<file path="config.mk">
export PLATFORM = asap7
export DESIGN_NAME = instruction_fetch
export DESIGN_NICKNAME = d
export VERILOG_FILES = /design/src/rtl/instruction_fetch.sv
export SDC_FILE = /design/constraint.sdc
export NUM_CORES = 1
export LEC_CHECK = 0
export BUFFER_PORTS_ARGS = -buffer_cell BUFx3_ASAP7_75t_R
export CELL_PAD_IN_SITES_DETAIL_PLACEMENT = 1
export CELL_PAD_IN_SITES_GLOBAL_PLACEMENT = 1
export CORE_ASPECT_RATIO = 2
export CORE_UTILIZATION = 43
export CORNER = WC
export DETAILED_ROUTE_END_ITERATION = 16
export GPL_TIMING_DRIVEN = 0
export MAX_ROUTING_LAYER = M5
export PLACE_DENSITY_LB_ADDON = 0.1
export SETUP_SLACK_MARGIN = 40.0
export SLEW_MARGIN = 20
export SYNTH_ARGS = -nofsm -noshare
export SYNTH_HDL_FRONTEND = slang
export SYNTH_SLANG_ARGS = --single-unit
</file>
<file path="constraint.sdc">
# times in ps, capacitances in fF
create_clock -name clk -period 460 [get_ports clk]
set_clock_uncertainty 10 [all_clocks]
set_input_delay 0 -clock clk [delete_from_list [all_inputs] [get_ports clk]]
set_output_delay 0 -clock clk [all_outputs]
set_load 10 [all_outputs]
</file>
<file path="src/rtl/instruction_fetch.sv">
// Instruction fetch unit: a PC register drives a combinational ROM, and fetched words go into a small FIFO.
// A null word halts fetching, and a redirect flushes the queue and restarts fetch.
module instruction_fetch #(
   parameter logic [7:0]  RESET_PC = 8'h00,
   parameter int unsigned DEPTH    = 2
) (
   input  logic        clk,
   input  logic        rst,
   input  logic        fetch_en,
   output logic [7:0]  imem_addr,
   input  logic [31:0] imem_rdata,
   input  logic        redirect_valid,
   input  logic [7:0]  redirect_pc,
   output logic        out_valid,
   input  logic        out_ready,
   output logic [31:0] out_instr,
   output logic [7:0]  out_pc,
   output logic        halted
);

   localparam int unsigned PW = (DEPTH > 1) ? $clog2(DEPTH) : 1;
   localparam int unsigned CW = $clog2(DEPTH + 1);

   typedef enum logic [0:0] {
      FETCH  = 1'b0,
      HALTED = 1'b1
   } state_t;

   state_t        state_q, state_d;
   logic [7:0]    pc_q, pc_d;
   logic [CW-1:0] count_q, count_d;
   logic [PW-1:0] head_q, head_d;
   logic [PW-1:0] tail_q, tail_d;
   logic [39:0]   mem_q [DEPTH];

   logic push_s;
   logic pop_s;
   logic full_s;

   assign pop_s  = (count_q != '0) && out_ready;
   assign full_s = (count_q == CW'(DEPTH));

   // Next-state: redirect has priority, then the fetch/halt decision, then FIFO bookkeeping
   always_comb begin
      state_d = state_q;
      pc_d    = pc_q;
      count_d = count_q;
      head_d  = head_q;
      tail_d  = tail_q;
      push_s  = 1'b0;
      if (redirect_valid) begin
         pc_d    = redirect_pc & 8'hFC;
         count_d = '0;
         head_d  = '0;
         tail_d  = '0;
         state_d = FETCH;
      end else begin
         case (state_q)
            FETCH: begin
               if (fetch_en && (imem_rdata == 32'h0)) begin
                  state_d = HALTED;
               end else if (fetch_en && (!full_s || pop_s)) begin
                  push_s = 1'b1;
               end else begin
                  push_s = 1'b0;
               end
            end
            HALTED:  state_d = HALTED;
            default: state_d = FETCH;
         endcase
         if (push_s) begin
            pc_d   = pc_q + 8'd4;
            tail_d = tail_q + PW'(1);
         end else begin
            pc_d   = pc_q;
         end
         if (pop_s) begin
            head_d = head_q + PW'(1);
         end else begin
            head_d = head_q;
         end
         case ({push_s, pop_s})
            2'b10:   count_d = count_q + CW'(1);
            2'b01:   count_d = count_q - CW'(1);
            default: count_d = count_q;
         endcase
      end
   end

   // Control registers with synchronous reset
   always_ff @(posedge clk) begin
      if (rst) begin
         state_q <= FETCH;
         pc_q    <= RESET_PC;
         count_q <= '0;
         head_q  <= '0;
         tail_q  <= '0;
      end else begin
         state_q <= state_d;
         pc_q    <= pc_d;
         count_q <= count_d;
         head_q  <= head_d;
         tail_q  <= tail_d;
      end
   end

   // Queue storage; cleared on reset so the head reads zero until the first push
   always_ff @(posedge clk) begin
      if (rst) begin
         for (int i = 0; i < int'(DEPTH); i++) begin
            mem_q[i] <= 40'h0;
         end
      end else if (push_s) begin
         mem_q[tail_q] <= {pc_q, imem_rdata};
      end
   end

   assign imem_addr            = pc_q;
   assign out_valid            = (count_q != '0);
   assign {out_pc, out_instr}  = mem_q[head_q];
   assign halted               = (state_q == HALTED);

endmodule

</file>
Word level (Yosys, flattened, before mapping)
Memory sizes are Yosys's and may differ from the RTL's. A register that Yosys moved wholly into a read port is not among the register bits.
Cells that the tools add are included.
{"block": "op_classes", "addsub": 5, "multipliers": 0, "n_div": 0, "n_lt_le_gt_ge": 0, "eq_ne": 3, "n_shift": 0, "n_mux": 20, "bitwise": 1, "n_reduce_logical": 11}
{"operator": "$mux W40", "count": 1}
{"operator": "$reduce_or A40 Y1", "count": 1}
{"operator": "$logic_not A32 Y1", "count": 1}
{"operator": "$mux W8", "count": 2}
{"operator": "$mux W1", "count": 15}
{"operator": "$add A8 B3 Y8 const B", "count": 1}
{"operator": "$reduce_bool A2 Y1", "count": 3}
{"operator": "$eq A2 B2 Y1 const B", "count": 2}
{"operator": "$pmux W2 S2", "count": 1}
{"operator": "$logic_and A1 B1 Y1", "count": 3}
{"operator": "$add A1 B1 Y1 const B", "count": 2}
{"operator": "$add A2 B1 Y2 const B", "count": 1}
{"operator": "$eq A2 B1 Y1 const B", "count": 1}
{"operator": "$pmux W1 S2", "count": 1}
{"operator": "$reduce_or A2 Y1", "count": 1}
{"operator": "$sub A2 B1 Y2 const B", "count": 1}
{"operator": "$logic_not A1 Y1", "count": 1}
{"operator": "$logic_or A1 B1 Y1", "count": 1}
{"operator": "$not A1 Y1", "count": 1}
{"block": "word_totals", "register_bits": 13, "latch_bits": 0, "ram_bits": 80, "rom_bits": 0, "in_bits": 45, "out_inout_bits": 50, "word_cells": 47, "n_memories": 1}
{"name": "mem_q", "words": 2, "word_bits": 40, "rd": 1, "rd_ports_with_merged_regs": 1, "write_ports": 2, "line_no": "34", "text": "logic [39:0] mem_q [DEPTH];"}

Logic depth before layout (Yosys ltp)
Gate-level depths: netlist of the first run.
{"block": "logic_depth", "word_depth": 14, "mapped_depth": 8}

Worst setup path before layout of the first run
OpenSTA, ideal clock, no wires.
{"block": "synth_timing", "kind": "reg2reg", "from": "register count_q[0]", "to": "register pc_q[7], in the netlist imem_addr[7]", "setup_time_ps": 7.9, "t_arrival_ps": 398.0, "required_time_ps": 442.1, "path_slack_ps": 44.1, "path_stages_with_launch": 9, "path_buffers": 2, "cell_sequence": "DFFHQNx1 INVx1 OR3x1 NAND3x1 AOI21x1 BUFx6f OR3x1 OA211x2 BUFx6f"}
{"block": "synth_via", "elab_chain_cells": 9, "word_cells_on_any_way": 11}
{"item": "start, declared", "line_no": "31", "text": "logic [CW-1:0] count_q, count_d;"}
{"item": "start signal, assigned", "line_no": "101", "text": "count_q <= count_d;"}
{"item": "$eq A2 B2 Y1 / $reduce_bool A2 Y1 (equally long branches)", "line_no": "41, 40"}
{"item": "$logic_not A1 Y1 / $logic_and A1 B1 Y1 (equally long branches)", "line_no": "62, 40"}
{"item": "$logic_or A1 B1 Y1 *", "line_no": "62", "text": "end else if (fetch_en && (!full_s || pop_s)) begin"}
{"item": "$logic_and A1 B1 Y1 *", "line_no": "62"}
{"item": "$mux W1 *", "line_no": "62"}
{"item": "$mux W1 *", "line_no": "60", "text": "if (fetch_en && (imem_rdata == 32'h0)) begin"}
{"item": "$mux W1 *", "line_no": "58", "text": "case (state_q)"}
{"item": "$mux W1 *", "line_no": "51", "text": "if (redirect_valid) begin"}
{"item": "$reduce_bool A2 Y1 (no line) *"}
{"item": "end signal, assigned", "line_no": "100", "text": "pc_q <= pc_d;"}
{"item": "end, declared", "line_no": "30", "text": "logic [7:0] pc_q, pc_d;"}
Mark *: on every way between the ends. The rest lies on a longest branch, timed or not. The select of a mux whose other input is x is not followed.
A chain may end at the register's enable or synchronous reset.

Worst setup path in the final report of the first run
Same ends and word-level chain as after synthesis.

==> run metrics, run 1 <==
status completed; io pins 95; worst skew pair latency approximately 94 ps; number of buffers added on ports 87; sw power between 0.1 and 0.15 mW; Pint about 0.30 mW; antenna cells 0; GRT overflow 0; share of cells above drive strength 1 around two fifths; clk root buf BUFx4; area delta synth->final 36.41%; Worst-Margin Slew 102.1 ps; clk buf depth 2; crit-path max FO 8; die area about 210 um2; CP Launch Point count_q[0]; final core area utilization 60.02%; # Max-Cap Violations 0; RSZ-0062 raised after global routing yes; Antenna Nets Post-Route 0; dpl cell area 77.99 um2; Synth top area share 38.58%; dominant cell type by area after synthesis DFFHQNx1; ys async rst share 0%; CTS buffer count 9; CP arrival slightly above 500 ps; Comb power frac 25.5%; Sink Count around 90; Hold Fails Final Rpt 0; nets@finish about 840; WP data required between 500 and 600 ps; Avg Vias per Cell roughly 6.2; Netlist cell types 25; Final Wtd Congestion about 0.6; CP top delay family simple AND/OR/NAND/NOR gates; CP Cell Sequence INVx1 -> OR3x1 -> NAND3x1 -> AOI21x1 -> BUFx6f -> OR3x1 -> OA211x2 -> BUFx6f; final instance area about 91 um2; total number of vias about 5,800; count leader, synth DFFHQNx1; Yosys reg bits 88; Mapped Cells around 570; Top FF cell, synth DFFHQNx1; Remaining DRCs 0; DR iter-0 viols 56; Mean Syn Cell Area approximately 0.12 um2; die height ~20 um; kind of critical path flip-flop to flip-flop; Seq pwr share a little under half; number of global-route vias before repair approximately 6,000; std cell rows 64; core area between 150 and 200 um2; WP buf/inv 3; top cells by area, synth DFFHQNx1 39%, AND3x1 10%, NOR2x1 10%; hold path start rst; Pwr Density around 4700 nW/um2; sequential fraction of the synthesis area about two fifths; leak pwr 1265 nW; Post-DP HPWL ~1.3 mm; Startpoint Class flip-flop; Ys Warns 1; Period Utilization, post-route slightly above 90%; crit path max-delay cell type DFFHQNx1; Pins Over Slew Limit 0; drt total wl around 1.9 mm; H-tree depth 3; reg2reg start count_q[0]; first-pass GRT wire length just under 3 mm; Max VDD drop ~0.0018 V; Post-synth top cells 88 x DFFHQNx1, 78 x AND3x1, 77 x NOR2x1; largest net degree at the start of global routing 14; GRT Util Overall between 10% and 20%; die width roughly 11 um; Worst Hold Class input pin to flip-flop; relative slew slack between 60% and 70%; Starting Density 44.00%; Net Sw Frac 29.62%; TritonRoute pass-1 iters 3; critical path capture point type flip-flop; wire per inst around 2.0 um; Post-Syn Area about 67 um2; CTS tree done; crit path time final ~420 ps; max frequency 2.358 GHz; Clock transition at path regs about 40 ps; final setup vio count 0; max incr delay on CP between 80 and 90 ps; clock power share around 29%
==> power by group through the flow <==
stage          sequential [mW]  clock, mW  combinational, mW
3_3_place_gp             0.200          0             0.0912
5_1_grt                  0.193      0.130              0.112
4_1_cts                  0.193      0.125              0.106
6_report                 0.193      0.125              0.109
3_5_place_dp             0.200          0             0.0918
2_1_floorplan            0.199          0             0.0668
==> through the flow <==
stage / instances / setup TNS [ps] / worst slack, ps / total power [mW] / hold slack [ps]
6_report: 928 / 0 / 35.97 / 0.4267 / 6.298
5_1_grt: 928 / 0 / 25.91 / 0.4356 / 4.506
4_1_cts: 925 / 0 / 38.84 / 0.4244 / 2.656
3_5_place_dp: 789 / -25.20 / -3.586 / 0.2920 / 46.55
3_3_place_gp: 789 / 0 / 8.920 / 0.2912 / 46.32
2_1_floorplan: 574 / 0 / 44.12 / 0.2662 / 18.14
==> worst min-delay path: cells and delay by family <==
kind                   cells  cell delay, ps
AO/OA/AOI/OAI              1              12
buffers and inverters      2              82
AND/OR/NAND/NOR            1              38
==> final timing paths <==
| check | endpoint | slack, ps | depth (start not counted) |
|---|---|---|---|
| min | mem_q[1][37] | 6 | 4 |
| min reg2reg | mem_q[1][37] | 92 | 2 |
| max | imem_addr[7] | 36 | 8 |
| max reg2reg | imem_addr[7] | 36 | 8 |
==> final cells by class <==
type | count | area, um2
fill | 1260 | 60.43
multi-input combinational | 375 | 34.82
sequential | 88 | 25.66
timing repair buffer | 212 | 17.38
buffer | 49 | 4.418
tap | 128 | 3.732
inverter | 58 | 2.537
clock buffer | 13 | 1.939
tie | 4 | 0.1750
clock inverter | 1 | 0.07290
==> repair_timing <==
item / 4_1_cts / 5_1_grt
hold buffers: 114 / 0
gates resized for setup: 14 / 30
pin swaps: 3 / 3
hold endpoints to repair: 74 / 0
setup buffers: 8 / 3
endpoints found under the setup margin: 108 / 100
==> flip-flops by register name, indices dropped and copies added, names as in the netlist, named ones only <==
signal / cells
imem_addr: 6
tail_q: 1
halted: 1
count_q: 2
mem_q: 76
head_q: 1
==> routing by layer <==
metal  global-route usage, %  wire length (um)  up-vias
M2                     20.38               637     3127
M7                         -                 0        -
M5                     3.230                68        0
M4                     2.085                92       73
M6                         -                 0        0
M1                         -                 -     2332
M3                     27.05              1100      254
==> cells by family after synthesis <==
logic type,Yosys count,synth area share (%)
flip-flops,88,38.58
XOR/XNOR,2,0.4822
other,1,0.06576
buffers and inverters,107,9.535
AND/OR/NAND/NOR,241,32.46
AO/OA/AOI/OAI,132,18.87
==> cells in the final DEF (no fill, tap or decap), types with 3 or more instances in the layout <==
master / count
NAND2x1: 44
BUFx6f: 9
OR3x1: 13
AND4x1: 7
DFFHQNx1: 88
OR2x2: 3
OR4x1: 8
AO21x1: 75
AND2x2: 4
NOR2x1: 77
BUFx3: 79
TIELOx1: 4
AO32x1: 4
AND3x1: 78
AOI21x1: 6
OA21x2: 45
BUFx4: 9
BUFx4f: 22
INVx1: 58
BUFx2: 153
(Power assumes the default switching activity.)
==> run 2: changes to the inputs <==
ABC_AREA = 1   (was not set)
CAP_MARGIN = 40   (was not set)
CORE_UTILIZATION = 44   (was 43)
==> run 2 against run 1 <==
Sequential power about the same. Die area down 2.7%. Flip-flop and latch count unchanged. Critical endpoint is now mem_q[0][31]. Utilization up 3.9 points. Hold slack worse by 3.6 ps.
==> run metrics, run 2 <==
status completed (unchanged); nets@finish 822 (was 842); Largest register FFs 76 (unchanged); max frequency 2.291 GHz (was 2.358 GHz); area occupied by multi-input gates 32.79 um2 (was 34.82 um2); final instance area 93.43 um2 (was 90.73 um2); CTS buffer count 9 (unchanged); xor/xnor share of the synthesized area 0.7301% (was 0.4822%); Starting Density 45.12% (was 44.00%); Avg Vias per Cell 5.764 (was 6.235); Startpoint Class flip-flop (unchanged); WP buf/inv 6 (was 3); pre-CTS setup slack -4.406 ps (was -3.586 ps); die height 19.31 um (was 19.59 um); Remaining DRCs 0 (unchanged); leak pwr 1221 nW (was 1265 nW); clk root buf BUFx4 (unchanged); main combinational cell family by area after synthesis compound AO/OA/AOI/OAI gates (was simple AND/OR/NAND/NOR gates); area delta synth->final 41.77% (was 36.41%); # Max-Cap Violations 0 (unchanged); critical path capture point type flip-flop (unchanged); drt total wl 1.714 mm (was 1.898 mm); sequential fraction of the synthesis area 38.94% (was 38.58%); crit-path max FO 10 (was 8); Post-synth top cells 88 x DFFHQNx1, 88 x INVx1, 63 x NOR2x1 (was 88 x DFFHQNx1, 78 x AND3x1, 77 x NOR2x1); Worst Hold Class input pin to flip-flop (unchanged); post-synthesis compound-gate area fraction 24.87% (was 18.87%); Top FF cell, synth DFFHQNx1 (unchanged); GRT Util Overall 13.61% (was 14.46%); GRT overflow 0 (unchanged); placed insts 717 (was 789); ys async rst share 0% (unchanged); core area 146.0 um2 (was 151.2 um2); std cell rows 63 (was 64); Netlist cell types 26 (was 25); H-tree depth 3 (unchanged); setup TNS 0 ps (unchanged); Post-DP HPWL 1.130 mm (was 1.297 mm); dominant cell type by area after synthesis DFFHQNx1 (unchanged); CP top delay family buffers and inverters (was simple AND/OR/NAND/NOR gates); most frequent cells in the layout 185 x BUFx2, 94 x BUFx3, 88 x DFFHQNx1 (was 153 x BUFx2, 88 x DFFHQNx1, 79 x BUFx3); Pwr Density 4402 nW/um2 (was 4703 nW/um2); io pins 95 (unchanged); Post-Syn Area 65.90 um2 (was 66.51 um2); final setup vio count 0 (unchanged); number of global-route vias before repair 5,601 (was 5,989); RSZ-0062 raised after global routing yes (unchanged); dpl cell area 77.57 um2 (was 77.99 um2); commonest non-fill, non-tap cell in the layout BUFx2 (unchanged); Fin Hold WS 2.738 ps (was 6.298 ps); worst skew pair latency 94 ps (about the same); Ys Warns 1 (unchanged); max incr delay on CP 98 ps (was 87 ps); Max VDD drop 0.001853 V (was 0.001829 V); share of cells above drive strength 1 43.09% (was 41.63%); # fillers 1,163 (was 1,260); Sink Count 88 (unchanged); Worst-Margin Slew 113.9 ps (was 102.1 ps); register area 25.66 um2 (unchanged); Mapped Cells 501 (was 571); final core area utilization 63.97% (was 60.02%); most flop-heavy register mem_q (unchanged); post-synthesis adder-cell area fraction 0% (unchanged); die area 205.7 um2 (was 211.4 um2); Period Utilization, post-route 94.87% (was 92.18%); CP arrival 499 ps (was 508 ps); clk buf depth 2 (unchanged); total number of vias 5,234 (was 5,786); crit path max-delay cell type DFFHQNx1 (unchanged); relative slew slack 64.40% (was 68.10%); TritonRoute pass-1 iters 3 (unchanged); Yosys reg bits 88 (unchanged); antenna cells 0 (unchanged); post-synthesis simple-gate area fraction 24.16% (was 32.46%); Final Wtd Congestion 0.5583 (was 0.5906); Hold Fails Final Rpt 0 (unchanged); Synth top area share 38.94% (was 38.58%); Cell Count, Final, Fillers Out 908 (was 928); Pins Over Slew Limit 0 (unchanged); kind of critical path flip-flop to flip-flop (unchanged); die width 10.65 um (was 10.79 um); setup ws final 23.59 ps (was 35.97 ps); Mean Syn Cell Area 0.1315 um2 (was 0.1165 um2); largest net degree at the start of global routing 15 (was 14); number of buffers added on ports 87 (unchanged); top cells by area, synth DFFHQNx1 39%, NAND3x1 10%, OAI22x1 8.4% (was DFFHQNx1 39%, AND3x1 10%, NOR2x1 10%); CP Cell Sequence INVx2 -> NOR2x1 -> INVx1 -> OA21x2 -> INVx2 -> NOR2x2 -> BUFx12f -> NAND2x2 -> OAI21x1 -> BUFx6f -> BUFx12f -> OAI21x1 (was INVx1 -> OR3x1 -> NAND3x1 -> AOI21x1 -> BUFx6f -> OR3x1 -> OA211x2 -> BUFx6f); DR iter-0 viols 67 (was 56); wire per inst 1.888 um (was 2.045 um); CTS tree done (unchanged); WP data required 522 ps (was 544 ps); Clock transition at path regs 38 ps (was 40 ps); Antenna Nets Post-Route 0 (unchanged); crit path time final 436.4 ps (was 424.0 ps); Tot Pwr 0.4113 mW (was 0.4267 mW); first-pass GRT wire length 2.691 mm (was 2.937 mm)
run 2: tightest hold or removal path, stage by stage:
cell and delay (ps):
BUFx2 23, BUFx2 27, BUFx3 25, BUFx2 28, AOI22x1 14, AOI21x1 13
run 2: area by class of cell:
| type | instances | area share (%) |
|---|---|---|
| clock inverter | 3 | 0.2809 |
| sequential | 88 | 27.47 |
| tie | 4 | 0.1873 |
| timing repair buffer | 262 | 22.49 |
| clock buffer | 13 | 1.623 |
| tap | 126 | 3.933 |
| multi-input combinational | 287 | 35.10 |
| buffer | 36 | 4.697 |
| inverter | 89 | 4.229 |
run 2: path summary, 6_finish.rpt:
kind | depth (start not counted) | end | startpoint | slack (ps)
setup reg to reg | 12 | mem_q[0][31] | count_q[0] | 24
hold / removal | 6 | imem_addr[7] | redirect_pc[7] | 3
setup / recovery | 12 | mem_q[0][31] | count_q[0] | 24
hold reg to reg | 1 | mem_q[0][13] | mem_q[0][13] | 66
run 2: per-layer routing:
| metal | track usage, % | up-vias | routed length (um) |
|---|---|---|---|
| M1 | - | 2164 | - |
| M2 | 18.37 | 2826 | 569 |
| M3 | 25.89 | 182 | 1005 |
| M4 | 2.339 | 62 | 83 |
| M5 | 3.076 | 0 | 56 |
| M6 | - | 0 | 0 |
| M7 | - | - | 0 |
run 2: what timing repair did:
item / CTS / global route
endpoints found under the setup margin: 98 / 103
gates resized for setup: 20 / 5
gates cloned: 2 / 0
setup buffers: 7 / 9
hold buffers: 149 / 8
pin swaps: 1 / 4
endpoints found under the hold margin: 76 / 5
run 2: power by group:
group	leakage [nW]	switching [mW]	internal [mW]
clock network	30.4	0.0613	0.0493
logic	963	0.0611	0.0462
registers	228	0.00594	0.186
total	1220	0.128	0.282
run 2: cell families (layout without fill, tap and decap cells):
| kind of cell | count (synthesis) | after routing |
|---|---|---|
| compound gates | 141 | 141 |
| xor+xnor | 3 | 3 |
| buf+inv | 125 | 403 |
| flops | 88 | 88 |
| other cells | 1 | 4 |
| simple gates | 143 | 143 |
